## config.mk

```make
export PLATFORM = ihp-sg13g2
export DESIGN_NAME = ram_host_bridge
export DESIGN_NICKNAME = d
export VERILOG_FILES = /design/src/rtl/ram_host_bridge.sv
export SDC_FILE = /design/constraint.sdc
export NUM_CORES = 1
export LEC_CHECK = 0
export ABC_CLOCK_PERIOD_IN_PS = 1400
export BUFFER_PORTS_ARGS = -buffer_cell sg13g2_buf_2
export CAP_MARGIN = 20
export CORE_UTILIZATION = 56
export DETAILED_ROUTE_END_ITERATION = 7
export PLACE_DENSITY = 0.85
export SLEW_MARGIN = 5
export SYNTH_ARGS = -nofsm -noshare
export SYNTH_HDL_FRONTEND = slang
export SYNTH_SLANG_ARGS = --single-unit
```

## constraint.sdc

```tcl
create_clock -name clk -period 1.4 [get_ports clk]
set_input_delay 0.28 -clock clk [delete_from_list [all_inputs] [get_ports clk]]
set_output_delay 0.28 -clock clk [all_outputs]
set_load 0.03 [all_outputs]
```

## src/rtl/ram_host_bridge.sv

```systemverilog
// Byte-stream 'W'/'R' command bridge giving a host burst access to a synchronous single-port RAM.
// Build option: define RAM_BRIDGE_ACK_EN to return a '+' (0x2B) byte after every write burst.
module ram_host_bridge #(
  parameter int A = 10,
  parameter int D = 8
) (
  input  logic         clk,
  input  logic         reset_n,
  input  logic [7:0]   rx_data,
  input  logic         rx_valid,
  output logic         rx_ready,
  output logic [7:0]   tx_data,
  output logic         tx_valid,
  input  logic         tx_ready,
  output logic         ram_cs,
  output logic         ram_rw,
  output logic [A-1:0] ram_addr,
  output logic [D-1:0] ram_wdata,
  input  logic [D-1:0] ram_rdata,
  output logic         busy,
  output logic         cmd_err
);

  localparam logic [7:0]   CMD_W    = 8'h57;
  localparam logic [7:0]   CMD_R    = 8'h52;
  localparam logic [7:0]   ACK_BYTE = 8'h2B;
  localparam logic [A-1:0] ADDR_ONE = {{(A-1){1'b0}}, 1'b1};

  typedef enum logic [3:0] {
    S_IDLE, S_AHI, S_ALO, S_CNT, S_WDATA, S_RREQ, S_RWAIT, S_RSEND
`ifdef RAM_BRIDGE_ACK_EN
    , S_ACK
`endif
  } state_t;

  state_t       state_q, state_d;
  logic         is_rd_q, is_rd_d;
  logic [7:0]   ahi_q, ahi_d;
  logic [A-1:0] addr_q, addr_d;
  logic [8:0]   cnt_q, cnt_d;
  logic [7:0]   tx_data_q, tx_data_d;
  logic         tx_valid_q, tx_valid_d;
  logic         cs_q, cs_d;
  logic         rw_q, rw_d;
  logic [A-1:0] ram_addr_q, ram_addr_d;
  logic [D-1:0] wdata_q, wdata_d;
  logic         err_q, err_d;

  logic [15:0]  wire_addr;
  logic [A-1:0] addr_inc;
  logic         rx_fire, tx_fire, last;

  // The 16-bit wire address keeps only its low A bits (A must not exceed 16).
  assign wire_addr = {ahi_q, rx_data};
  assign addr_inc  = addr_q + ADDR_ONE;
  assign rx_fire   = rx_valid && rx_ready;
  assign tx_fire   = tx_valid_q && tx_ready;
  assign last      = (cnt_q == 9'd1);

  assign rx_ready = (state_q inside {S_IDLE, S_AHI, S_ALO, S_CNT, S_WDATA});
  assign busy     = (state_q != S_IDLE);

  always_comb begin
    state_d    = state_q;
    is_rd_d    = is_rd_q;
    ahi_d      = ahi_q;
    addr_d     = addr_q;
    cnt_d      = cnt_q;
    tx_data_d  = tx_data_q;
    tx_valid_d = tx_valid_q;
    cs_d       = 1'b0;
    rw_d       = 1'b1;
    ram_addr_d = ram_addr_q;
    wdata_d    = wdata_q;
    err_d      = 1'b0;
    case (state_q)
      S_IDLE: if (rx_fire) begin
        if (rx_data == CMD_W || rx_data == CMD_R) begin
          is_rd_d = (rx_data == CMD_R);
          state_d = S_AHI;
        end else begin
          err_d = 1'b1;
        end
      end
      S_AHI: if (rx_fire) begin
        ahi_d   = rx_data;
        state_d = S_ALO;
      end
      S_ALO: if (rx_fire) begin
        addr_d  = wire_addr[A-1:0];
        state_d = S_CNT;
      end
      S_CNT: if (rx_fire) begin
        cnt_d = (rx_data == 8'h00) ? 9'd256 : {1'b0, rx_data};
        // The read strobe is registered here so that it is visible while in RREQ.
        if (is_rd_q) begin
          state_d    = S_RREQ;
          cs_d       = 1'b1;
          ram_addr_d = addr_q;
        end else begin
          state_d = S_WDATA;
        end
      end
      S_WDATA: if (rx_fire) begin
        cs_d       = 1'b1;
        rw_d       = 1'b0;
        ram_addr_d = addr_q;
        wdata_d    = rx_data;
        addr_d     = addr_inc;
        cnt_d      = cnt_q - 9'd1;
`ifdef RAM_BRIDGE_ACK_EN
        if (last) state_d = S_ACK;
`else
        if (last) state_d = S_IDLE;
`endif
      end
      S_RREQ:  state_d = S_RWAIT;
      S_RWAIT: begin
        tx_data_d  = ram_rdata;
        tx_valid_d = 1'b1;
        state_d    = S_RSEND;
      end
      S_RSEND: if (tx_fire) begin
        tx_valid_d = 1'b0;
        addr_d     = addr_inc;
        cnt_d      = cnt_q - 9'd1;
        if (last) begin
          state_d = S_IDLE;
        end else begin
          state_d    = S_RREQ;
          cs_d       = 1'b1;
          ram_addr_d = addr_inc;
        end
      end
`ifdef RAM_BRIDGE_ACK_EN
      S_ACK: begin
        if (!tx_valid_q) begin
          tx_data_d  = ACK_BYTE;
          tx_valid_d = 1'b1;
        end else if (tx_ready) begin
          tx_valid_d = 1'b0;
          state_d    = S_IDLE;
        end
      end
`endif
      default: state_d = S_IDLE;
    endcase
  end

  always_ff @(posedge clk or negedge reset_n) begin
    if (!reset_n) begin
      state_q    <= S_IDLE;
      is_rd_q    <= 1'b0;
      ahi_q      <= 8'h00;
      addr_q     <= '0;
      cnt_q      <= 9'd0;
      tx_data_q  <= 8'h00;
      tx_valid_q <= 1'b0;
      cs_q       <= 1'b0;
      rw_q       <= 1'b1;
      ram_addr_q <= '0;
      wdata_q    <= '0;
      err_q      <= 1'b0;
    end else begin
      state_q    <= state_d;
      is_rd_q    <= is_rd_d;
      ahi_q      <= ahi_d;
      addr_q     <= addr_d;
      cnt_q      <= cnt_d;
      tx_data_q  <= tx_data_d;
      tx_valid_q <= tx_valid_d;
      cs_q       <= cs_d;
      rw_q       <= rw_d;
      ram_addr_q <= ram_addr_d;
      wdata_q    <= wdata_d;
      err_q      <= err_d;
    end
  end

  assign tx_data   = tx_data_q;
  assign tx_valid  = tx_valid_q;
  assign ram_cs    = cs_q;
  assign ram_rw    = rw_q;
  assign ram_addr  = ram_addr_q;
  assign ram_wdata = wdata_q;
  assign cmd_err   = err_q;

endmodule

```

==> flow_summary.json, run 1 <==
{
  "postPlaceCellArea_sq_mm": 0.00581,
  "cts_buffers": 9,
  "fp.dieH_um": 131,
  "final_min_period_over_clock_period_pct": 93.5,
  "grt-ovfl-total": 0,
  "port_buffers": 51,
  "intPower_w": 0.00440,
  "netlist.area_leader.share_pct": 51.8,
  "row_count": 25,
  "yosysTopAreaCell": "dfrbpq_1",
  "final-seq-area_sq_mm": 0.00269,
  "worst_hold_path_type": "input port to async pin",
  "clk_tree_root_cell": "buf_4",
  "cts_hold_buffers": 0,
  "number_of_cells_on_the_worst_reg_to_reg_path": 5,
  "mappedNetlistArea_sq_mm": 0.00521,
  "layout-drive-gt1-share_pct": 18.4,
  "clk_pin_slew_ns": 0.05,
  "highest_net_fanout_along_the_worst_path": 8,
  "core_area_sq_mm": 0.00907,
  "finalPower_w": 0.00661,
  "r2r_setup_slack_ns": 0.10,
  "final_max_slew_viol_count": 0,
  "p_switching_w": 0.00220,
  "max_slew.worst_pin.slew_ns": 0.380,
  "period_minus_slack_ns": 1.31,
  "timing.fmax_mhz": 764,
  "combinationalPowerShare_pct": 40.1,
  "starting_density_of_the_core_pct": 57.4,
  "routedLengthmetal2_um": 5150,
  "num_vias": 2447,
  "top_layer_used": "Metal4",
  "yosys-top-cells-area": "dfrbpq_1 (52%), mux2_1 (9.4%), o21ai_1 (5.9%)",
  "fanout_violations": 0,
  "synth_cell_type_count": 35,
  "final_hold_viol_count": 0,
  "crit_required_ns": 1.12,
  "power.clock.fraction_pct": 8.5,
  "cp_cell_sequence": "buf_1 -> or2_1 -> nand2b_1 -> buf_2",
  "dominantRegCellSynth": "dfrbpq_1",
  "timing.critical_path.from_type": "register",
  "grt_antenna_before_repair": 0,
  "synthesis_stage_register_bit_count": 55,
  "skew_ns": 0.00797,
  "leakage_nw": 230,
  "yosysWarningCount": 1,
  "grt_pass1_wl_um": 15000,
  "timing.setup.critical_path_class": "register to output port",
  "routed_via_density": 6.42,
  "detail_route.wirelength_um": 9610,
  "multiInputGateArea_sq_mm": 0.00228,
  "tap-cell-count": 0,
  "report.final.setup_viol": 0,
  "final_core_utilization_pct": 65.5,
  "post_synth.cell_area_avg_sq_um": 17.5,
  "floorplan.die.width_um": 131,
  "p_per_area_mw_per_mm2": 1110,
  "num-fill-cells": 452,
  "synth.cells.most_frequent": "dfrbpq_1 (55), o21ai_1 (34), a21oi_1 (33)",
  "grt_setup_unrepaired": "no",
  "critPathMaxStageDelay_ns": 0.27,
  "critPathBufInv": 2,
  "synth_seq_area_share_pct": 51.8,
  "cts.htree.levels": 3,
  "post_route_cell_area_sq_mm": 0.00594,
  "wl_per_cell_um": 25.2,
  "area_delta_synth_final_pct": 14.2,
  "antenna_cells": 0,
  "drv_cap": 0,
  "syn-num-nets": 317,
  "route.antenna.remaining_nets": 0,
  "yosys.cell_count.top_type": "dfrbpq_1",
  "die_footprint_sq_mm": 0.0173,
  "cts_max_path_buffers": 2,
  "timing.max_slew.rel_slack_pct": 84.8,
  "timing.critical_path.max_delay_family": "buffers and inverters",
  "irDropWorstVdd_mv": 10.6,
  "hpwlAfterDp_um": 7550,
  "worstSetupEndpointType": "output port",
  "metal3WireLength_um": 3930,
  "pin_count_of_the_biggest_net_entering_global_routing": 9,
  "arrival_ns": 1.03,
  "crit_slowest_cell": "dfrbpq_1",
  "synthesis.instances": 297,
  "share_seq_of_total_power_pct": 51.5,
  "outcome": "completed",
  "ioPinCount": 52,
  "groute.usage.overall_pct": 7.73,
  "clk-insertion-delay-late_ns": 0.24,
  "cts_resized": 0,
  "first_pass_iters": 4,
  "place.gp.congestion": 0.461,
  "drt_iter0_markers": 233,
  "totalNegativeSetupSlack_ns": 0,
  "cts_tree": "done",
  "remaining_drc_errors": 0,
  "critical_path_cell_count": 4,
  "route.metal4.wl_um": 526,
  "grt_pass1_vias": 2405,
  "power_switching_share_pct": 33.3,
  "whs_ns": 0.214,
  "post_cts_setup_buffers": 0,
  "tritoncts_num_sinks": 55,
  "finish.net_count": 402
}
[path summary, 6_finish.rpt]
| check | from | end |
|---|---|---|
| worst max-delay path | state_q[0]$_DFFE_PN0P_ | busy |
| worst min-delay path | reset_n | tx_data[4]$_DFFE_PN0P_ |
| worst max register to register | cnt_q[2]$_DFFE_PN0P_ | ram_addr[2]$_DFFE_PN0P_ |
| worst min register to register | ram_wdata[0]$_DFFE_PN0P_ | ram_wdata[0]$_DFFE_PN0P_ |
| max in group asynchronous | reset_n | cnt_q[3]$_DFFE_PN0P_ |
| min in group clk | ram_rdata[6] | tx_data[6]$_DFFE_PN0P_ |
[power by group through the flow]
| stage | registers [W] | clock network [W] | logic [W] |
|---|---|---|---|
| after CTS | 0.00341 | 0.000573 | 0.00264 |
| final | 0.00340 | 0.000559 | 0.00265 |
| after floorplan | 0.00368 | 0 | 0.00157 |
| after global routing | 0.00346 | 0.000620 | 0.00290 |
| after global placement | 0.00341 | 0 | 0.00254 |
| after detailed placement | 0.00344 | 0 | 0.00261 |
[stage by stage]
stage / setup WS, ns / cells
4_1_cts: 0.0831 / 381
2_1_floorplan: 0.144 / 297
3_5_place_dp: 0.0329 / 371
6_report: 0.0916 / 381
5_1_grt: 0.00238 / 381
3_3_place_gp: 0.0548 / 371
[area by class of cell]
cell class | count | area share, %
clock buffer | 9 | 2.20
timing repair buffer | 92 | 12.9
clock inverter | 1 | 0.0916
sequential | 55 | 45.3
inverter | 12 | 1.19
multi-input combinational | 212 | 38.3
[kinds of logic after synthesis]
logic type / after synthesis / share of synthesized area (%)
and+or+nand+nor: 94 / 16.5
buffers and inverters: 30 / 4.53
AOI/OAI and AO/OA: 78 / 14.1
xor gates and xnor gates: 13 / 3.63
muxes: 27 / 9.41
DFF: 55 / 51.8
[layout by cell type (no fill, tap or decap), types with 9 or more instances in the layout]
master and n:
a21oi_1 33, buf_1 37, buf_2 55, buf_4 9
dfrbpq_1 55, inv_1 12, mux2_1 27, nand2_1 16
nand3_1 11, nor2_1 20, o21ai_1 34, or2_1 9
[layer usage]
layer   track usage [%]  up-vias
Metal2             21.2     1106
Metal5                0        -
Metal4           0.0820        0
Metal3             11.0       83
Metal1                -     1258
[state kept, by name, indices dropped and copies added (netlist names)]
register / flops
ram_addr: 10
ram_cs: 1
state_q: 3
ram_rw: 1
cmd_err: 1
ram_wdata: 8
ahi_q: 2
addr_q: 10
tx_valid: 1
tx_data: 8
cnt_q: 9
is_rd_q: 1
(Power assumes the default switching activity.)
==> run 2, diff against run 1 <==
--- a/config.mk
+++ b/config.mk
@@ -5,7 +5,7 @@
 export SDC_FILE = /design/constraint.sdc
 export NUM_CORES = 1
 export LEC_CHECK = 0
-export ABC_CLOCK_PERIOD_IN_PS = 1400
+export ABC_CLOCK_PERIOD_IN_PS = 1430
 export BUFFER_PORTS_ARGS = -buffer_cell sg13g2_buf_2
 export CAP_MARGIN = 20
 export CORE_UTILIZATION = 56
==> constraint.sdc (replaced) <==
create_clock -name clk -period 1.43 [get_ports clk]
set_input_delay 0.286 -clock clk [delete_from_list [all_inputs] [get_ports clk]]
set_output_delay 0.286 -clock clk [all_outputs]
set_load 0.03 [all_outputs]
==> run 2 against run 1 <==
Effect of this change: cell area about the same; clock skew up 0.0011 ns; register-to-register slack better by 0.04 ns; global-route usage up 0.28 points; sequential share of layout area about the same; largest cell class unchanged.
==> flow_summary.json, run 2 (synthesis gave the netlist of run 1 again) <==
{
  "grt_antenna_before_repair": 0,
  "irDropWorstVdd_mv": 9.32,
  "number_of_cells_on_the_worst_reg_to_reg_path": 7,
  "remaining_drc_errors": 0,
  "timing.critical_path.to": "busy",
  "cts_buffers": 9,
  "outcome": "completed",
  "timing.setup.critical_path_class": "register to output port",
  "tap-cell-count": 0,
  "finish.net_count": 400,
  "grt_pass1_wl_um": 15700,
  "p_per_area_mw_per_mm2": 1090,
  "arrival_ns": 1.04,
  "antenna_cells": 0,
  "wl_per_cell_um": 25.6,
  "pin_count_of_the_biggest_net_entering_global_routing": 9,
  "floorplan.die.width_um": 131,
  "crit_required_ns": 1.14,
  "ioPinCount": 52,
  "final_max_slew_viol_count": 0,
  "mostFrequentLayoutCell": "dfrbpq_1",
  "route.antenna.remaining_nets": 0,
  "fp.dieH_um": 131,
  "max_slew.worst_pin.slew_ns": 0.331,
  "totalNegativeSetupSlack_ns": 0,
  "first_pass_iters": 4,
  "highest_net_fanout_along_the_worst_path": 8,
  "post_cts_setup_buffers": 0,
  "place.gp.congestion": 0.465,
  "power_switching_share_pct": 33.3,
  "report.final.setup_viol": 0,
  "worst_hold_path_type": "input port to async pin",
  "layout-drive-gt1-share_pct": 18.5,
  "timing.fmax_mhz": 755,
  "clk_pin_slew_ns": 0.05,
  "metal3WireLength_um": 3860,
  "die_footprint_sq_mm": 0.0173,
  "cts_tree": "done",
  "worstReg2RegEnd": "ram_addr[6]$_DFFE_PN0P_",
  "final_min_period_over_clock_period_pct": 92.7,
  "grt-ovfl-total": 0,
  "routedLengthmetal2_um": 5490,
  "share_seq_of_total_power_pct": 51.4,
  "clk_tree_root_cell": "buf_4",
  "area_delta_synth_final_pct": 14.1,
  "num_vias": 2407,
  "row_count": 25,
  "hpwlAfterDp_um": 7600,
  "cts_hold_buffers": 0,
  "final_core_utilization_pct": 65.5,
  "cts_max_path_buffers": 2,
  "intPower_w": 0.00434,
  "final_cell_mix": "dfrbpq_1 (55), buf_2 (53), buf_1 (35)",
  "drt_iter0_markers": 124,
  "groute.usage.overall_pct": 8.01,
  "grt_pass1_vias": 2440,
  "route.metal4.wl_um": 338,
  "timing.critical_path.from_type": "register",
  "p_switching_w": 0.00216,
  "port_buffers": 51,
  "tritoncts_num_sinks": 55,
  "skew_ns": 0.00908,
  "routed_via_density": 6.35,
  "detail_route.wirelength_um": 9690,
  "core_area_sq_mm": 0.00907,
  "cts_resized": 0,
  "drv_cap": 0,
  "timing.max_slew.rel_slack_pct": 86.8,
  "final_hold_viol_count": 0,
  "grt_setup_unrepaired": "no",
  "starting_density_of_the_core_pct": 57.4,
  "cts.htree.levels": 3,
  "combinationalPowerShare_pct": 40.1,
  "crit_start": "state_q[0]$_DFFE_PN0P_",
  "worst_reg2reg_path_startpoint": "state_q[1]$_DFFE_PN0P_",
  "period_minus_slack_ns": 1.32,
  "power.clock.fraction_pct": 8.5,
  "clk-insertion-delay-late_ns": 0.24,
  "r2r_setup_slack_ns": 0.14,
  "fanout_violations": 0,
  "leakage_nw": 229,
  "worstSetupEndpointType": "output port"
}
-- run 2: worst min-delay path by stage --
stage	endpoint	slack (ns)	cells after the start
floorplan	ahi_q[0]$_DFFE_PN0P_	0.26	2
global placement	ahi_q[0]$_DFFE_PN0P_	0.27	2
detailed placement	ram_wdata[0]$_DFFE_PN0P_	0.28	2
CTS	tx_data[4]$_DFFE_PN0P_	0.22	1
global route	tx_data[4]$_DFFE_PN0P_	0.20	1
finish	tx_data[4]$_DFFE_PN0P_	0.22	1
-- run 2: area by class of cell --
class	instances	area, sq um
repair buffers	90	764
inverters	12	70.8
fillers	452	3130
multi-input cells	212	2280
flip-flops and latches	55	2690
clock buffers	9	131
clock inverters	1	5.44
-- run 2: metrics by stage --
step / hold WS (ns) / cell area, sq um / total power [W] / instances / worst slack (ns)
floorplan: 0.264 / 5210 / 0.00514 / 297 / 0.168
global placement: 0.275 / 5800 / 0.00585 / 369 / 0.0355
detailed placement: 0.283 / 5800 / 0.00595 / 369 / 0.0130
CTS: 0.215 / 5940 / 0.00651 / 379 / 0.0928
global route: 0.199 / 5940 / 0.00688 / 379 / 0.0175
finish: 0.223 / 5940 / 0.00650 / 379 / 0.105
-- run 2: power by group through the flow --
stage | clock network (W) | logic [W] | registers, W
2_1_floorplan | 0 | 0.00154 | 0.00361
3_3_place_gp | 0 | 0.00252 | 0.00334
3_5_place_dp | 0 | 0.00258 | 0.00337
4_1_cts | 0.000565 | 0.00260 | 0.00334
5_1_grt | 0.000611 | 0.00287 | 0.00340
6_report | 0.000553 | 0.00261 | 0.00334
-- run 2: worst max-delay path, stage by stage (launching register included) --
cell      delay (ns)
dfrbpq_1        0.27
buf_1           0.20
or2_1           0.15
nand2b_1        0.08
buf_2           0.11
-- run 2: per-layer routing --
metal,track usage (%),vias up,part of all wire (%)
Metal1,-,1246,-
Metal2,22.6,1095,57
Metal3,10.9,66,40
Metal4,0.109,0,3.5
Metal5,0,-,0
==> run 3, diff against run 2 <==
--- a/config.mk
+++ b/config.mk
@@ -6,7 +6,7 @@
 export NUM_CORES = 1
 export LEC_CHECK = 0
 export ABC_CLOCK_PERIOD_IN_PS = 1430
-export BUFFER_PORTS_ARGS = -buffer_cell sg13g2_buf_2
+export BUFFER_PORTS_ARGS = -buffer_cell sg13g2_buf_1
 export CAP_MARGIN = 20
 export CORE_UTILIZATION = 56
 export DETAILED_ROUTE_END_ITERATION = 7
==> run 3 against run 2 <==
Effect of this change: largest cell class unchanged; routed wire length shrank 7.0%; count of clock-buffer cells in the layout is the same; sequential power is essentially flat; via count shrank 1.4%; critical endpoint unchanged; fmax is essentially flat; register-to-register slack is essentially flat; critical path type unchanged; critical path depth is the same; sequential cell count is the same; global-route usage shrank 0.56 points; clock skew is essentially flat; combinational power shrank 4%.
==> flow_summary.json, run 3 (synthesis gave the netlist of run 1 again) <==
{
  "worstReg2RegEnd": "ram_addr[2]$_DFFE_PN0P_",
  "timing.fmax_mhz": 755,
  "finalPower_w": 0.00637,
  "combinationalPowerShare_pct": 39.3,
  "intPower_w": 0.00428,
  "period_minus_slack_ns": 1.32,
  "area_delta_synth_final_pct": 12.8,
  "core_area_sq_mm": 0.00907,
  "timing.critical_path.from_type": "register",
  "num_vias": 2374,
  "final_hold_viol_count": 0,
  "p_switching_w": 0.00209,
  "max_slew.worst_pin.slew_ns": 0.379,
  "gr-usage-metal2_pct": 20.0,
  "skew_ns": 0.00883,
  "drv_cap": 0,
  "routed_via_density": 6.31,
  "crit_required_ns": 1.14,
  "floorplan.die.width_um": 131,
  "r2r_setup_slack_ns": 0.15,
  "cts_max_path_buffers": 2,
  "final_cell_mix": "buf_1 (79), dfrbpq_1 (54), o21ai_1 (34)",
  "metal4_usage_pct": 0.0547,
  "crit_slowest_cell": "dfrbpq_1",
  "p_per_area_mw_per_mm2": 1090,
  "cp_cell_sequence": "buf_2 -> or2_1 -> nand2b_1 -> buf_1",
  "power_switching_share_pct": 32.9,
  "worst_reg2reg_path_startpoint": "cnt_q[3]$_DFFE_PN0P_",
  "crit_start": "state_q[0]$_DFFE_PN0P_",
  "critPathBufInv": 2,
  "outcome": "completed",
  "first_pass_iters": 4,
  "starting_density_of_the_core_pct": 57.4,
  "grt_pass1_wl_um": 14700,
  "mostFrequentLayoutCell": "buf_1",
  "antenna_cells": 0,
  "grt_antenna_before_repair": 0,
  "die_footprint_sq_mm": 0.0173,
  "fp.dieH_um": 131,
  "groute.usage.overall_pct": 7.45,
  "cts.htree.levels": 3,
  "cts_buffers": 9,
  "metal3_usage_pct": 10.9,
  "arrival_ns": 1.04,
  "gr-max-usage-layer": "Metal2",
  "number_of_cells_on_the_worst_reg_to_reg_path": 5,
  "whs_ns": 0.243,
  "grt_pass1_vias": 2392,
  "worstSetupEndpointType": "output port",
  "grt-ovfl-total": 0,
  "final_non_filler_cells": 376,
  "timing.setup.critical_path_class": "register to output port",
  "hpwlAfterDp_um": 7220,
  "pin_count_of_the_biggest_net_entering_global_routing": 9,
  "remaining_drc_errors": 0,
  "finish.net_count": 397,
  "final_max_slew_viol_count": 0,
  "num-fill-cells": 443,
  "tap-cell-count": 0,
  "leakage_nw": 234,
  "clk_pin_slew_ns": 0.05,
  "holdCritStartpoint": "ram_rdata[3]",
  "post-place-cells": 366,
  "worst_hold_path_type": "input port to register",
  "power.clock.fraction_pct": 8.6,
  "place.gp.congestion": 0.467,
  "final_min_period_over_clock_period_pct": 92.6,
  "irDropWorstVdd_mv": 10.1,
  "clk-insertion-delay-late_ns": 0.23,
  "critical_path_cell_count": 4,
  "drt_iter0_markers": 216,
  "clk_tree_root_cell": "buf_4",
  "wl_per_cell_um": 24.0,
  "final_core_utilization_pct": 64.7,
  "grt_setup_unrepaired": "no",
  "share_seq_of_total_power_pct": 52.1,
  "timing.max_slew.rel_slack_pct": 84.9,
  "critPathMaxStageDelay_ns": 0.29,
  "port_buffers": 51,
  "cts_tree": "done",
  "highest_net_fanout_along_the_worst_path": 8,
  "detail_route.wirelength_um": 9020,
  "ioPinCount": 52,
  "timing.critical_path.max_delay_family": "buffers and inverters",
  "row_count": 25,
  "timing.critical_path.to": "busy",
  "layout-drive-gt1-share_pct": 6.38,
  "totalNegativeSetupSlack_ns": 0,
  "route.antenna.remaining_nets": 0,
  "report.final.setup_viol": 0,
  "tritoncts_num_sinks": 55,
  "fanout_violations": 0
}
run 3: power groups by stage:
stage	Clock [W]	Combinational (W)	Sequential [W]
after global placement	0	0.00243	0.00333
after CTS	0.000558	0.00250	0.00333
after detailed placement	0	0.00249	0.00336
final	0.000546	0.00251	0.00332
after floorplan	0	0.00154	0.00361
after global routing	0.000607	0.00276	0.00338
run 3: final cells by class:
type                            instances  area, sq um  share of cell area (%)
Clock inverter                          1         5.44                  0.0927
Clock buffer                            9          131                    2.23
Multi-Input combinational cell        212         2280                    38.8
Timing Repair Buffer                   87          691                    11.8
Sequential cell                        55         2700                    45.9
Inverter                               12         70.8                    1.21
run 3: metal layers:
metal,wire [um],vias to the layer above
Metal5,12,-
Metal4,355,2
Metal2,4820,1068
Metal1,-,1240
Metal3,3830,64
run 3: through the flow:
step | setup WS [ns] | area (sq um)
after detailed placement | 0.0419 | 5720
after global placement | 0.0859 | 5720
final | 0.105 | 5870
after global routing | 0.0252 | 5870
after CTS | 0.0521 | 5860
after floorplan | 0.168 | 5210
run 3: worst register-to-register path: stages (launching register included):
cell,delay (ns)
dfrbpq_1,0.21
or4_1,0.24
nor4_2,0.24
a221oi_1,0.18
buf_4,0.15
mux2_1,0.13
run 3: worst min-delay path by stage:
stage / slack, ns / cells past startpoint / to
floorplan: 0.26 / 2 / ahi_q[0]$_DFFE_PN0P_
global placement: 0.28 / 2 / ahi_q[0]$_DFFE_PN0P_
detailed placement: 0.28 / 2 / ahi_q[0]$_DFFE_PN0P_
CTS: 0.23 / 2 / tx_data[3]$_DFFE_PN0P_
global route: 0.21 / 2 / tx_data[3]$_DFFE_PN0P_
finish: 0.24 / 2 / tx_data[3]$_DFFE_PN0P_
run 3: repair_timing:
action                                  4_1_cts  5_1_grt
resized for setup                             0        3
endpoints found under the hold margin         0        0
hold buffers                                  0        0
setup buffers                                 0        0
endpoints found under the setup margin        0       10
